### config.mk
export PLATFORM = ihp-sg13g2
export DESIGN_NAME = fetch_unit
export DESIGN_NICKNAME = d
export VERILOG_FILES = /design/src/rtl/fetch_unit.sv
export SDC_FILE = /design/constraint.sdc
export NUM_CORES = 1
export LEC_CHECK = 0
export ABC_CLOCK_PERIOD_IN_PS = 1650
export BUFFER_PORTS_ARGS = -buffer_cell sg13g2_buf_2
export CAP_MARGIN = 20
export CORE_MARGIN = 24
export CORE_UTILIZATION = 50
export CTS_BUF_LIST = sg13g2_buf_8
export CTS_CLUSTER_DIAMETER = 80
export CTS_CLUSTER_SIZE = 6
export DETAILED_ROUTE_END_ITERATION = 6
export PLACE_DENSITY = 0.78
export REMOVE_ABC_BUFFERS = 1
export SLEW_MARGIN = 20
export SYNTH_ARGS = -nofsm -noshare
export SYNTH_HDL_FRONTEND = slang
export SYNTH_SLANG_ARGS = --single-unit
### constraint.sdc
create_clock -name clk -period 1.65 [get_ports clk]
set_input_delay 0.165 -clock clk [delete_from_list [all_inputs] [get_ports clk]]
set_output_delay 0.165 -clock clk [all_outputs]
set_load 0.05 [all_outputs]
### src/rtl/fetch_unit.sv
// fetch_unit -- instruction fetch with a small prefetch FIFO.
//
// Issues at most one word-address read per cycle to a synchronous instruction
// memory (one-cycle read latency), captures each returned word together with
// its PC in a DEPTH-entry FIFO, and presents the FIFO head to decode over a
// valid/ready handshake. A redirect flushes everything queued or in flight
// and fetches the new target in the same cycle.
//
// Ports:
//   clk, sync_rst     clock; synchronous active-high reset (overrides clk_en)
//   clk_en            global stall: 0 freezes all state (memory holds too)
//   redirect          redirect fetch to redirect_pc, flush FIFO and in-flight
//   redirect_pc       redirect target word address
//   imem_req          read request this cycle
//   imem_addr         request word address
//   imem_rdata        read data, valid the cycle after an accepted request
//   out_valid         FIFO head valid toward decode
//   out_ready         decode accepts the head
//   out_pc, out_instr word address and instruction at the FIFO head
module fetch_unit #(
  parameter int                 ADDR_W       = 30,
  parameter int                 INSTR_W      = 32,
  parameter int                 DEPTH        = 2,
  parameter logic [ADDR_W-1:0]  RESET_VECTOR = '0
) (
  input  logic               clk,
  input  logic               sync_rst,
  input  logic               clk_en,
  input  logic               redirect,
  input  logic [ADDR_W-1:0]  redirect_pc,
  output logic               imem_req,
  output logic [ADDR_W-1:0]  imem_addr,
  input  logic [INSTR_W-1:0] imem_rdata,
  output logic               out_valid,
  input  logic               out_ready,
  output logic [ADDR_W-1:0]  out_pc,
  output logic [INSTR_W-1:0] out_instr
);

  localparam int PTR_W = $clog2(DEPTH);
  localparam int CNT_W = $clog2(DEPTH + 1);

  logic [ADDR_W-1:0] fetch_pc_reg;
  logic              inflight_reg;
  logic [ADDR_W-1:0] inflight_pc_reg;
  logic [PTR_W-1:0]  wr_ptr_reg;
  logic [PTR_W-1:0]  rd_ptr_reg;
  logic [CNT_W-1:0]  count_reg;
  logic [CNT_W-1:0]  count_next;

  logic [ADDR_W-1:0]  entry_pc    [DEPTH];
  logic [INSTR_W-1:0] entry_instr [DEPTH];

  logic             pop;
  logic             push;
  logic             issue;
  logic             credit_ok;
  logic [CNT_W:0]   occupancy;

  assign imem_addr = redirect ? redirect_pc : fetch_pc_reg;
  assign out_valid = (count_reg != '0) && !redirect && !sync_rst;
  assign pop       = out_valid && out_ready && clk_en;
  // A returning word is only kept when no redirect is flushing it away.
  assign push      = inflight_reg && !redirect;

  // Credit check: entries held + the word still in flight, less the entry
  // leaving this cycle, must leave room for the word requested now.
  assign occupancy = {1'b0, count_reg} + (CNT_W + 1)'(inflight_reg);
  assign credit_ok = occupancy < ((CNT_W + 1)'(DEPTH) + (CNT_W + 1)'(pop));
  assign issue     = !sync_rst && clk_en && (redirect || credit_ok);
  assign imem_req  = issue;

  assign out_pc    = entry_pc[rd_ptr_reg];
  assign out_instr = entry_instr[rd_ptr_reg];

  always_comb begin
    count_next = count_reg;
    case ({push, pop})
      2'b10:   count_next = count_reg + CNT_W'(1);
      2'b01:   count_next = count_reg - CNT_W'(1);
      default: count_next = count_reg;
    endcase
  end

  // FIFO storage: one register pair per entry, written when the write
  // pointer selects it. No reset needed; count gates visibility.
  genvar gi;
  generate
    for (gi = 0; gi < DEPTH; gi++) begin : g_entry
      logic [ADDR_W-1:0]  pc_reg;
      logic [INSTR_W-1:0] instr_reg;

      always_ff @(posedge clk) begin
        if (!sync_rst && clk_en && push && (wr_ptr_reg == PTR_W'(gi))) begin
          pc_reg    <= inflight_pc_reg;
          instr_reg <= imem_rdata;
        end
      end

      assign entry_pc[gi]    = pc_reg;
      assign entry_instr[gi] = instr_reg;
    end
  endgenerate

  always_ff @(posedge clk) begin
    if (sync_rst) begin
      fetch_pc_reg    <= RESET_VECTOR;
      inflight_reg    <= 1'b0;
      inflight_pc_reg <= '0;
      count_reg       <= '0;
      wr_ptr_reg      <= '0;
      rd_ptr_reg      <= '0;
    end else if (clk_en) begin
      inflight_reg <= issue;
      if (issue) begin
        inflight_pc_reg <= imem_addr;
        fetch_pc_reg    <= imem_addr + ADDR_W'(1);
      end
      if (redirect) begin
        count_reg  <= '0;
        wr_ptr_reg <= '0;
        rd_ptr_reg <= '0;
      end else begin
        if (push) wr_ptr_reg <= wr_ptr_reg + PTR_W'(1);
        if (pop)  rd_ptr_reg <= rd_ptr_reg + PTR_W'(1);
        count_reg <= count_next;
      end
    end
  end

endmodule

### ihp-sg13g2_excerpts/config.mk
# Excerpt of ihp-sg13g2/config.mk
# A value set with ?= is a default, which the design's own settings replace.
export DONT_USE_CELLS += \
sg13g2_lgcp_1 \
sg13g2_sighold \
sg13g2_slgcp_1 \
sg13g2_dfrbp_2
export IO_PLACER_V ?= Metal2
export IO_PLACER_H ?= Metal3
export MIN_ROUTING_LAYER    ?= Metal2
export MAX_ROUTING_LAYER    ?= Metal5
### ihp-sg13g2_excerpts/tech.lef
# Excerpt of ihp-sg13g2/lef/sg13g2_tech.lef
LAYER Metal2
  TYPE ROUTING ;
  DIRECTION VERTICAL ;
  PITCH 0.48 ;
  WIDTH 0.20 ;
END Metal2
LAYER Metal3
  TYPE ROUTING ;
  DIRECTION HORIZONTAL ;
  PITCH 0.42 ;
  WIDTH 0.20 ;
END Metal3
LAYER Metal4
  TYPE ROUTING ;
  DIRECTION VERTICAL ;
  PITCH 0.48 ;
  WIDTH 0.20 ;
END Metal4
LAYER Metal5
  TYPE ROUTING ;
  DIRECTION HORIZONTAL ;
  PITCH 0.42 ;
  WIDTH 0.20 ;
END Metal5
# Excerpt of ihp-sg13g2/lef/sg13g2_stdcell.lef
SITE CoreSite
  CLASS CORE ;
  SIZE 0.48 BY 3.78 ;
END CoreSite
### ihp-sg13g2_excerpts/setRC.tcl
# Excerpt of ihp-sg13g2/setRC.tcl
# Resistance in kohm and capacitance in pF, per um of wire. Final timing uses extracted values instead.
set_layer_rc -layer Metal2 -resistance 2.53519E-03 -capacitance 1.69121E-04
set_layer_rc -layer Metal3 -resistance 1.54329E-03 -capacitance 1.82832E-04
set_layer_rc -layer Metal4 -resistance 6.31424E-04 -capacitance 1.66454E-04
set_layer_rc -layer Metal5 -resistance 6.84051E-04 -capacitance 8.57431E-05
set_wire_rc -signal -resistance 2.07259E-03 -capacitance 1.73072E-04
set_wire_rc -clock -resistance 2.48603E-03 -capacitance 1.44812E-04
### ihp-sg13g2_excerpts/cells.lib
/* Parts of the Liberty data used for synthesis and timing (excerpt, values as in the source). It
   holds, for a selection of cell families, the type with the most total area after synthesis (run
   1). It also covers part of the worst setup path after synthesis (run 1). Delay tables are given
   for some arcs of that path, cut to the rows and columns near its slews and loads. Of an arc's
   conditions, only those that set its delay on the path are kept. Everything else is left out. */
/* ihp-sg13g2/lib/sg13g2_stdcell_typ_1p20V_25C.lib */
library (sg13g2_stdcell_typ_1p20V_25C) {
  delay_model : table_lookup;
  capacitive_load_unit (1,pf);
  leakage_power_unit : "1pW";
  time_unit : "1ns";
  voltage_unit : "1V";
  nom_temperature : 25;
  nom_voltage : 1.2;
  operating_conditions (sg13g2_stdcell_typ_1p20V_25C) {
    process : 1;
    temperature : 25;
    voltage : 1.2;
  }
  lu_table_template (TIMING_DELAY_7x7ds1) {
    variable_1 : input_net_transition;
    variable_2 : total_output_net_capacitance;
  }
  cell (sg13g2_buf_16) {
    area : 45.36;
    pin (X) {
      direction : "output";
      function : "A";
      max_capacitance : 4.8;
      timing () {
        related_pin : "A";
        timing_sense : positive_unate;
        timing_type : combinational;
        cell_fall (TIMING_DELAY_7x7ds1) {
          index_1 ("0.0186, 0.0966");
          index_2 ("0.001, 0.3744, 0.624");
          values ( \
            "0.0631229, 0.12956, 0.165312", \
            "0.100157, 0.167888, 0.203552" \
          );
        }
      }
    }
    pin (A) {
      direction : "input";
      capacitance : 0.0170499;
    }
  }
  cell (sg13g2_buf_2) {
    area : 9.072;
    pin (X) {
      direction : "output";
      function : "A";
      max_capacitance : 0.6;
      timing () {
        related_pin : "A";
        timing_sense : positive_unate;
        timing_type : combinational;
        cell_fall (TIMING_DELAY_7x7ds1) {
          index_1 ("0.0186, 0.0966, 0.174");
          index_2 ("0.001, 0.0468");
          values ( \
            "0.0610477, 0.122568", \
            "0.0973287, 0.160149", \
            "0.121182, 0.185907" \
          );
        }
      }
    }
    pin (A) {
      direction : "input";
      capacitance : 0.00261926;
    }
  }
  cell (sg13g2_buf_8) {
    area : 23.5872;
    pin (X) {
      direction : "output";
      function : "A";
      max_capacitance : 2.4;
      timing () {
        related_pin : "A";
        timing_sense : positive_unate;
        timing_type : combinational;
        cell_fall (TIMING_DELAY_7x7ds1) {
          index_1 ("0.0186, 0.0966");
          index_2 ("0.001, 0.1872");
          values ( \
            "0.0630408, 0.128584", \
            "0.100198, 0.166951" \
          );
        }
      }
    }
    pin (A) {
      direction : "input";
      capacitance : 0.00856578;
    }
  }
  cell (sg13g2_dfrbpq_1) {
    area : 48.9888;
    cell_leakage_power : 510.516;
    pin (Q) {
      direction : "output";
      function : "IQ";
      max_capacitance : 0.3;
    }
    pin (CLK) {
      direction : "input";
      capacitance : 0.00276968;
    }
    pin (D) {
      direction : "input";
      capacitance : 0.00141962;
    }
    pin (RESET_B) {
      direction : "input";
      capacitance : 0.00508666;
    }
    ff (IQ,IQN) {
      clear : "RESET_B'";
      clocked_on : "CLK";
      next_state : "D";
    }
  }
  cell (sg13g2_mux2_1) {
    area : 18.144;
    cell_leakage_power : 246.339;
    pin (X) {
      direction : "output";
      function : "(!S*A0)+(S*A1)";
      max_capacitance : 0.3;
    }
    pin (A0) {
      direction : "input";
      capacitance : 0.00278055;
    }
    pin (A1) {
      direction : "input";
      capacitance : 0.00288461;
    }
    pin (S) {
      direction : "input";
      capacitance : 0.00505031;
    }
  }
  cell (sg13g2_nand2_1) {
    area : 7.2576;
    cell_leakage_power : 81.2456;
    pin (Y) {
      direction : "output";
      function : "!(A*B)";
      max_capacitance : 0.3;
    }
    pin (A) {
      direction : "input";
      capacitance : 0.00288593;
    }
    pin (B) {
      direction : "input";
      capacitance : 0.00297812;
    }
  }
  cell (sg13g2_nand4_1) {
    area : 10.8864;
    pin (Y) {
      direction : "output";
      function : "!(A*B*C*D)";
      max_capacitance : 0.3;
      timing () {
        related_pin : "B";
        timing_sense : negative_unate;
        timing_type : combinational;
        cell_fall (TIMING_DELAY_7x7ds1) {
          index_1 ("0.174, 0.3294, 0.6408");
          index_2 ("0.001, 0.0234");
          values ( \
            "0.115536, 0.311595", \
            "0.142168, 0.366828", \
            "0.179651, 0.458491" \
          );
        }
      }
    }
    pin (A) {
      direction : "input";
      capacitance : 0.00287103;
    }
    pin (B) {
      direction : "input";
      capacitance : 0.00301034;
    }
    pin (C) {
      direction : "input";
      capacitance : 0.00302907;
    }
    pin (D) {
      direction : "input";
      capacitance : 0.00299934;
    }
  }
  cell (sg13g2_o21ai_1) {
    area : 9.072;
    cell_leakage_power : 126.64;
    pin (Y) {
      direction : "output";
      function : "!((A1+A2)*B1)";
      max_capacitance : 0.3;
      timing () {
        related_pin : "A2";
        timing_sense : negative_unate;
        timing_type : combinational;
        cell_rise (TIMING_DELAY_7x7ds1) {
          index_1 ("0.0186, 0.0966, 0.174");
          index_2 ("0.001, 0.0234, 0.039, 0.0648");
          values ( \
            "0.0584838, 0.216364, 0.323736, 0.501108", \
            "0.0878974, 0.251992, 0.359716, 0.537206", \
            "0.108542, 0.286795, 0.394957, 0.572486" \
          );
        }
      }
    }
    pin (A1) {
      direction : "input";
      capacitance : 0.00337155;
    }
    pin (A2) {
      direction : "input";
      capacitance : 0.0033406;
    }
    pin (B1) {
      direction : "input";
      capacitance : 0.00320963;
    }
  }
  cell (sg13g2_xor2_1) {
    area : 14.5152;
    pin (X) {
      direction : "output";
      function : "(A^B)";
      max_capacitance : 0.3;
      timing () {
        related_pin : "B";
        timing_sense : positive_unate;
        timing_type : combinational;
        when : "!A";
        cell_fall (TIMING_DELAY_7x7ds1) {
          index_1 ("0.0186, 0.0966, 0.174");
          index_2 ("0.001, 0.0234");
          values ( \
            "0.0809645, 0.141876", \
            "0.112178, 0.174534", \
            "0.133433, 0.197358" \
          );
        }
      }
    }
    pin (A) {
      direction : "input";
      capacitance : 0.00574527;
    }
    pin (B) {
      direction : "input";
      capacitance : 0.00513561;
    }
  }
}
; ---- Yosys cells after proc, flatten, opt, wreduce, memory -nomap -nowiden
; Index checks and enable logic that the tools add are counted.
[totals]
regBits = 189
memories = 0
romBits = 0
latch_bits = 0
word_cells = 57
ram_bits = 0
out_inout_bits = 94
[op_classes]
n_bitwise = 2
shifts = 0
div = 0
n_eq_ne = 2
reduce_logical = 21
n_mux = 13
mul = 0
n_addsub = 7
n_lt_le_gt_ge = 2
[ops]
columns = operator, count
row1 = $mux 30, 4
row2 = $mux 32, 3
row3 = $add 30x1->30 const B, 1
row4 = $logic_and 1x1->1, 10
row5 = $reduce_and 2->1, 4
row6 = $reduce_bool 2->1, 3
row7 = $mux 1, 4
row8 = $pmux 2 s2, 1
row9 = $add 2x1->3, 1
row10 = $add 2x1->3 const A, 1
row11 = $lt 3x3->1, 1
row12 = $reduce_bool 3->1, 1
row13 = $add 1x1->1 const B, 2
row14 = $add 2x1->2 const B, 1
row15 = $eq 2x1->1 const B, 1
row16 = $eq 2x2->1 const B, 1
row17 = $ge 2x2->1 const B, 1
row18 = $logic_not 1->1, 2
row19 = $mux 2, 1
row20 = $not 1->2, 1
row21 = $sub 2x1->2 const B, 1
row22 = $logic_or 1x1->1, 1
row23 = $not 1->1, 1

; ---- Logic depth before layout (Yosys ltp)
; Gate-level depths: netlist (run 1).
[depth]
ltp_word = 10
mapped_depth = 10
mapped_depth_nobuf = 7

; ---- Worst setup path after synthesis (run 1)
; Ideal clock, no wire load.
[synth_path]
path_kind = input -> register
from = in redirect
to = reg fetch_pc_reg[13]
cell_stages = 8
n_path_buf = 4
t_required_ps = 1520
setup_slack_ps = 75
arrival_ps = 1444
setup_ps = 130
cell_sequence = buf_16 buf_16 buf_8 buf_2 o21ai_1 nand4_1 xor2_1 o21ai_1
[synth_via]
elab_cells_between_ends = 12
[synth_lines]
columns = element, line_no
row1 = from (decl), 29  ; input logic redirect,
row2 = $mux 30, 60  ; assign imem_addr = redirect ? redirect_pc : fetch_pc_reg;
row3 = named net imem_addr[12], 32  ; output logic [ADDR_W-1:0] imem_addr,
row4 = $add 30x1->30, 117  ; fetch_pc_reg <= imem_addr + ADDR_W'(1);
row5 = to (signal assigned), 117
row6 = to (decl), 43  ; logic [ADDR_W-1:0] fetch_pc_reg;
; The timed path passes the listed nets, and every way through them passes these cells.
; A chain may end at the register's enable or synchronous reset.

; ---- Worst setup path in the final report (run 1)
[layout_path]
from = reg count_reg[0]
to = out imem_req
[layout_via]
elab_chain_cells = 9
elab_cells_between_ends = 10
[layout_lines]
columns = element, line_no
row1 = from (decl), 48  ; logic [CNT_W-1:0] count_reg;
row2 = from (signal assigned), 126  ; count_reg <= count_next;
row3 = $reduce_bool 2->1, 61  ; assign out_valid = (count_reg != '0) && !redirect && !sync_rst;
row4 = $logic_and 1x1->1 (2 in a row), 61
row5 = $logic_and 1x1->1 (2 in a row), 62  ; assign pop = out_valid && out_ready && clk_en;
row6 = $add 2x1->3, 69  ; assign credit_ok = occupancy < ((CNT_W + 1)'(DEPTH) + (CNT_W + 1)'(pop));
row7 = $lt 3x3->1 (*), 69
row8 = $logic_or 1x1->1 (*), 70  ; assign issue = !sync_rst && clk_en && (redirect || credit_ok);
row9 = $logic_and 1x1->1 (*), 70
row10 = to (decl), 31  ; output logic imem_req,
; Every way passes the cells marked *; elsewhere a longest branch is shown, timed or not.

; ---- The excerpt's cells in the synthesized netlist (run 1)
[synth_cells_by_type]
columns = cell_type, count, total_area_um2
row1 = dfrbpq_1, 189, 9258.9
row2 = mux2_1, 210, 3810.2
row3 = o21ai_1, 70, 635.0
row4 = nand2_1, 63, 457.2
row5 = buf_2, 27, 244.9
row6 = xor2_1, 11, 159.7
row7 = nand4_1, 13, 141.5
row8 = buf_16, 2, 90.7
row9 = buf_8, 1, 23.6
row10 = types not in the excerpt (23), 200, 1821.6
row11 = all cells, 786, 16643.4

; ---- Worst setup path after synthesis (run 1), arc by arc
; Ideal clock, no wire load.
[synth_path_start]
path_kind = input -> register
port_arrival_ns = 0.1650
[synth_path_arcs]
columns = cell_type, arc, edge_in_out, in_slew_ns, fanout, load_cap_pF, arc_delay_ns, out_arrival_ns
row1 = buf_16, A to X, fall to fall, 0.0000, 10, 0.0470, 0.0624, 0.2274
row2 = buf_16, A to X, fall to fall, 0.0241, 10, 0.0341, 0.0716, 0.2991
row3 = buf_8, A to X, fall to fall, 0.0225, 10, 0.0378, 0.0779, 0.3770
row4 = buf_2, A to X, fall to fall, 0.0297, 10, 0.0304, 0.1059, 0.4828
row5 = o21ai_1, A2 to Y, fall to rise, 0.0585, 4, 0.0620, 0.5004, 0.9833
row6 = nand4_1, B to Y, rise to fall, 0.6293, 1, 0.0050, 0.2284, 1.2116
row7 = xor2_1, B to X, fall to fall, 0.1709, 1, 0.0032, 0.1387, 1.3504
row8 = o21ai_1, A2 to Y, fall to rise, 0.1081, 1, 0.0014, 0.0940, 1.4444
[synth_path_end]
arrival_ns = 1.4444
t_required_ns = 1.5197
setup_slack_ns = 0.0753

==> metrics.cfg, run 1 <==
[clock_tree]
cts-root-buf=buf_8
h-tree-depth=5
clockBufferDepth=3
cts_made_buffers=49
clk_pin_slew_ps=30
cts_sinks=189
cts_tree=done
clk_latency_ps=310
cts_setup_buffers=0
ctsHoldBuffers=0

[yosys]
netlist_area_um2=16600
ys_types=32
ys_warn_count=1
ys_ff_latch=189
avgSynthCellArea_um2=21.2
netlist_instances=786
synth-seq-area-share_pct=55.6

[worst_setup_path]
worst-path-buf-inv=3
slowest_stage=or2_2
path_cells=nor2b_1 -> o21ai_1 -> a21oi_1 -> or2_2 -> inv_2 -> buf_4 -> buf_4
path_max_fanout=7
cpPeakStageDelay_ps=210
end_kind=output port
path_class=reg2out
cp_common_cell=buf_4
required_ps=1480
start_kind=flop
cp_top_family=buffers and inverters
critPathArrivalTime_ps=1320

[power_and_ir_drop]
power.static_leakage_nw=855
total_power_w=0.0120
vdd_drop_max_uv=5640
p_per_area_nw_per_um2=577

[timing]
hold_ws_ps=50.2
min_period_ps=1480
fin_skew_ps=7.90
finalSetupViolCount=0
drv_fanout=1
rsz0062_at_grt=no
fin_crit_sh_pct=90.0
max_freq_mhz=673
slew_headroom_pct=86.4
hold_violations=0
tightest_slew_ps=340
slew_viol_final=0

[route]
ant_nets=0
routed_wl_um=32000
vias=6576
vias_per_cell=5.40
drt-initial-drc-count=324
wl_per_cell_um=26.3
first_pass_iters=5
drc=0

[grt]
top_usage_layer=Metal2
grt_use_total_pct=7.96
use_metal2_pct=18.6
antenna_found_initial=0
grt_max_degree=17
grt_pass1_wl_um=49200
use_metal4_pct=0.129
grt_pass1_vias=7130
overflow=0
gr-usage-metal3_pct=13.6

[place]
dp_hpwl_um=25400
port-buffer-count=160
gp_congestion=0.550

[job]
maxCapViolCount=0

[floorplanning]
fp-row-count=47
fp.dieW_um=230
start_util_pct=51.4
io_pins=161
core_region_area_um2=32400
n_tap_cell=0
fp.dieArea_um2=53100
die_h_um=230

[run_status]
violations=fanout limit
outcome=finished, violations left

[cells_and_area]
drive_above_1_share_pct=20.0
nets=1284
largest_reg_flops=64
area_growth_pct=25.5
n_antenna_cell=0

[min_path]
hp-class=in2reg

[kinds of logic (layout without fill, tap and decap cells)]
kind of cell | count (synthesis) | count (layout) | synth area share, %
muxes | 210 | 210 | 22.9
xor gates and xnor gates | 26 | 26 | 2.27
buffers and inverters | 83 | 327 | 4.35
other | 1 | 189 | 0.0436
DFF | 189 | 189 | 55.6
and+or+nand+nor | 189 | 189 | 9.93
AOI/OAI and AO/OA | 88 | 88 | 4.88
[what timing repair did]
action | in CTS | in global routing
endpoints found under the setup margin | 1 | 10
resized for setup | 1 | 4
cloned | 0 | 0
[synth_stat cells, drive strengths merged]
cell | n | area [um2]
a21o | 3 | 38.1
a21oi | 13 | 118
a22oi | 2 | 21.7
and2 | 8 | 72.6
and4 | 1 | 14.5
buf | 62 | 606
dfrbpq | 189 | 9260
inv | 21 | 118
mux2 | 210 | 3810
nand2 | 63 | 457
nand2b | 7 | 68.9
nand3 | 46 | 417
nand3b | 3 | 38.1
nand4 | 13 | 142
nor2 | 17 | 123
nor2b | 4 | 36.3
nor3 | 14 | 134
nor4 | 8 | 98.0
o21ai | 70 | 635
or2 | 4 | 36.3
or4 | 1 | 14.5
tiehi | 1 | 7.26
xnor2 | 15 | 218
xor2 | 11 | 160
[path summary, 6_finish.rpt]
| check | start | end | slack [ps] | cells after the start |
|---|---|---|---|---|
| hold reg to reg | fetch_pc_reg[13] | fetch_pc_reg[13] | 290 | 2 |
| setup reg to reg | fetch_pc_reg[1] | fetch_pc_reg[15] | 190 | 8 |
| setup / recovery | count_reg[0] | imem_req | 170 | 7 |
| hold / removal | sync_rst | count_reg[1] | 50 | 2 |
[metrics by stage]
stage / std cells / worst slack, ps / instance area, um2 / util, % / setup TNS [ps]
2_1_floorplan: 912 / -2190 / 17400 / - / -295730
3_5_place_dp: 1166 / -17.5 / 19700 / 60.8 / -17.5
5_1_grt: 1218 / 19.2 / 20900 / 64.5 / 0
4_1_cts: 1218 / 30.9 / 20900 / 64.4 / 0
3_3_place_gp: 1166 / 47.4 / 19700 / 60.8 / 0
6_report: 1218 / 165 / 20900 / 64.5 / 0
[power breakdown]
part / internal, W / switching (W)
clock network: 0.00218 / 0.00128
logic: 0.000623 / 0.00104
registers: 0.00677 / 0.000149
[cell type report]
class / instances / area (um2)
repair buffers: 254 / 2310
flip-flops and latches: 189 / 9260
clock buffers: 49 / 1160
tie cells: 189 / 1370
clock inverters: 3 / 16.3
fillers: 1557 / 11500
multi-input cells: 513 / 6660
inverters: 21 / 118
[metal layers]
layer,part of all wire (%),wire length [um]
Metal2,51,16200
Metal3,47,15200
Metal4,1.9,605
Metal5,0.028,9
[placed cells by master (no fill, tap or decap), types with 13 or more instances in the layout]
master / count
xnor2_1: 15
inv_1: 22
buf_1: 67
dfrbpq_1: 188
buf_2: 174
nand3_1: 46
buf_8: 55
tiehi: 189
a21oi_1: 13
nor2_1: 17
mux2_1: 210
o21ai_1: 70
nor3_1: 13
nand2_1: 63
nand4_1: 13
Note: power is estimated with default switching activity, not from simulation.
==> run 2: changes to the inputs <==
--- a/config.mk
+++ b/config.mk
@@ -10,4 +10,6 @@
 export CAP_MARGIN = 20
-export CORE_MARGIN = 24
-export CORE_UTILIZATION = 50
+export CELL_PAD_IN_SITES_DETAIL_PLACEMENT = 0
+export CELL_PAD_IN_SITES_GLOBAL_PLACEMENT = 1
+export CORE_MARGIN = 22
+export CORE_UTILIZATION = 48
 export CTS_BUF_LIST = sg13g2_buf_8
@@ -16,3 +18,3 @@
 export DETAILED_ROUTE_END_ITERATION = 6
-export PLACE_DENSITY = 0.78
+export PLACE_DENSITY = 0.88
 export REMOVE_ABC_BUFFERS = 1
--- a/constraint.sdc
+++ b/constraint.sdc
@@ -3,2 +3,2 @@
 set_output_delay 0.165 -clock clk [all_outputs]
-set_load 0.05 [all_outputs]
+set_load 0.005 [all_outputs]
==> run 2 against run 1 <==
Net effect: flip-flop and latch count did not move; maximum frequency fell by 1.3%; worst setup slack got worse by 20 ps; power fell by 4.6%; clock-buffer cell count did not move; wire length rose by 0.64%; the flow still finishes with violations (fanout limit); first-iteration DRC count fell by 36%; via count fell by 1.2%; largest power group unchanged; highest routed layer unchanged; register-to-register slack improved by 70 ps.
==> metrics.cfg, run 2 (synthesized netlist as in run 1, its figures left out) <==
[clock_tree]
cts_tree=done
ctsResizeCount=0  ; -1
clk_latency_ps=300  ; about the same
cts-root-buf=buf_8
cts_made_buffers=49  ; unchanged
clk_pin_slew_ps=30  ; about the same
ctsHoldBuffers=0  ; unchanged
h-tree-depth=5  ; unchanged
cts_setup_buffers=0  ; unchanged
cts_sinks=189  ; unchanged
clockBufferDepth=3  ; unchanged

[route]
drc=0  ; unchanged
first_pass_iters=5  ; unchanged
routed_wl_um=32200  ; +0.64%
wl_metal2_um=17100  ; +5.3%
ant_nets=0  ; unchanged
vias_per_cell=5.31  ; -1.7%
dr_wl_metal3_um=14800  ; -2.2%
drt-initial-drc-count=206  ; -36%
wl_per_cell_um=26.3  ; +0.15%
metal4WireLength_um=286  ; -53%
vias=6497  ; -1.2%

[worst_setup_path]
r2r_slack_ps=260  ; +70 ps
crit_path_start=rd_ptr_reg
worstRegToRegCells=8  ; unchanged
slowest_stage=dfrbpq_1
cp_common_cell=buf_2
cp-endpoint=out_instr[22]
path_max_fanout=7  ; unchanged
rr_endpoint=fetch_pc_reg[27]
cpPeakStageDelay_ps=310  ; +100 ps
worst-path-buf-inv=3  ; unchanged
start_kind=flop
path_depth=4  ; -3
required_ps=1480  ; about the same
end_kind=output port
cp_top_family=buffers and inverters
regToRegStartpoint=fetch_pc_reg[13]
path_cells=buf_2 -> buf_1 -> mux2_1 -> buf_2
path_class=reg2out
critPathArrivalTime_ps=1340  ; +20 ps

[grt]
grt_pass1_vias=7094  ; -0.50%
antenna_found_initial=0  ; unchanged
grt_pass1_wl_um=48600  ; -1.2%
grt_max_degree=17  ; unchanged
overflow=0  ; unchanged
grt_use_total_pct=8.09  ; +0.13 points

[floorplanning]
start_util_pct=48.4  ; -3.0 points
core_region_area_um2=34400  ; +6.2%
io_pins=161  ; unchanged
die_h_um=230  ; -0.10%
fp.dieArea_um2=53000  ; -0.20%
fp-row-count=49  ; +4.3%
fp.dieW_um=230  ; -0.10%
n_tap_cell=0  ; unchanged

[place]
port-buffer-count=160  ; unchanged
post_dp_cell_area_um2=19700  ; +0.13%
dp_hpwl_um=25700  ; +1.1%
gp_congestion=0.509  ; -7.5%
pre_cts_ws_ps=13.2  ; +30.7 ps

[timing]
max_freq_mhz=665  ; -1.3%
finalSetupViolCount=0  ; unchanged
tightest_slew_ps=288  ; -52.1 ps
setup_ws_ps=145  ; -19.9 ps
slew_headroom_pct=88.5  ; +2.1 points
fin_crit_sh_pct=91.2  ; +1.2 points
hold_violations=0  ; unchanged
slew_viol_final=0  ; unchanged
rsz0062_at_grt=no
min_period_ps=1500  ; +19.9 ps
fin_skew_ps=6.45  ; -1.45 ps
drv_fanout=1  ; unchanged

[min_path]
hp-class=in2reg
hold_path_depth=2  ; unchanged

[power_and_ir_drop]
intPower_w=0.00956  ; about the same
power.static_leakage_nw=965  ; +13%
combPwrFrac_pct=9.5  ; -4.3 points
vdd_drop_max_uv=7600  ; +35%
p_per_area_nw_per_um2=550  ; -4.7%
pwr-share-seq_pct=60.3  ; +2.9 points
netSwitchingFraction_pct=16.7  ; -3.8 points
pwr-share-clk_pct=30.2  ; +1.5 points
p_switching_w=0.00192  ; -22%

[run_status]
violations=fanout limit
outcome=finished, violations left

[cells_and_area]
largest_reg_flops=64  ; unchanged
mostFrequentLayoutCell=mux2_1
area_growth_pct=25.6  ; about the same
final_area_um2=20900  ; about the same
nets=1290  ; +0.47%
drive_above_1_share_pct=20.8  ; +0.88 points
nFillCells=1769  ; +14%
n_antenna_cell=0  ; unchanged
layout_common_cells=210 x mux2_1, 193 x buf_2, 189 x dfrbpq_1, 189 x tiehi, 70 x o21ai_1
utilization_pct=60.7  ; -3.7 points

[job]
maxCapViolCount=0  ; unchanged

## run 2: cell count changes in the layout (fill, tap and decap cells not counted), sizes merged
cell	previous run	this run
buf	303	309
## run 2: worst reg2reg max path, stage by stage (launching register included)
cell      delay (ps)
dfrbpq_1         190
nand2b_1         100
o21ai_1          180
nand4_1          130
buf_2            150
buf_1            120
nor4_1           170
xnor2_1          140
o21ai_1           80
## run 2: area by class of cell
class                      count  area [um2]  area share (%)
clock buffer                  49        1160            5.53
clock inverter                 3        16.3          0.0781
inverter                      21         118           0.564
multi-input combinational    513        6650            31.8
sequential                   189        9260            44.3
tie                          189        1370            6.56
timing repair buffer         260        2320            11.1
## run 2: how the worst min path moves through the flow
stage	from	end
final	imem_rdata[18]	g_entry[1].instr_reg[18]
after global routing	imem_rdata[18]	g_entry[1].instr_reg[18]
after CTS	imem_rdata[18]	g_entry[1].instr_reg[18]
after detailed placement	fetch_pc_reg[16]	fetch_pc_reg[16]
after global placement	fetch_pc_reg[25]	fetch_pc_reg[25]
after floorplan	sync_rst	count_reg[0]
## run 2: through the flow
stage / TNS [ps] / instances / hold slack [ps] / total power (W)
4_1_cts: 0 / 1224 / 32.2 / 0.0116
3_5_place_dp: 0 / 1172 / 284 / 0.00808
5_1_grt: 0 / 1224 / 25.4 / 0.0119
3_3_place_gp: 0 / 1172 / 276 / 0.00805
6_report: 0 / 1224 / 59.0 / 0.0115
2_1_floorplan: -291800 / 912 / 218 / 0.00753
## run 2: per-layer routing
metal / part of all wire [%] / track usage [%] / vias to the layer above
Metal1: - / - / 3590
Metal2: 53 / 19.3 / 2849
Metal3: 46 / 13.6 / 55
Metal4: 0.89 / 0 / 3
Metal5: 0.022 / 0 / -
## run 2: power by group through the flow
stage | Clock [W] | Sequential, W | Combinational [W]
6_report | 0.00347 | 0.00692 | 0.00110
5_1_grt | 0.00370 | 0.00695 | 0.00122
4_1_cts | 0.00352 | 0.00693 | 0.00111
3_5_place_dp | 0 | 0.00698 | 0.00110
3_3_place_gp | 0 | 0.00696 | 0.00109
2_1_floorplan | 0 | 0.00692 | 0.000611
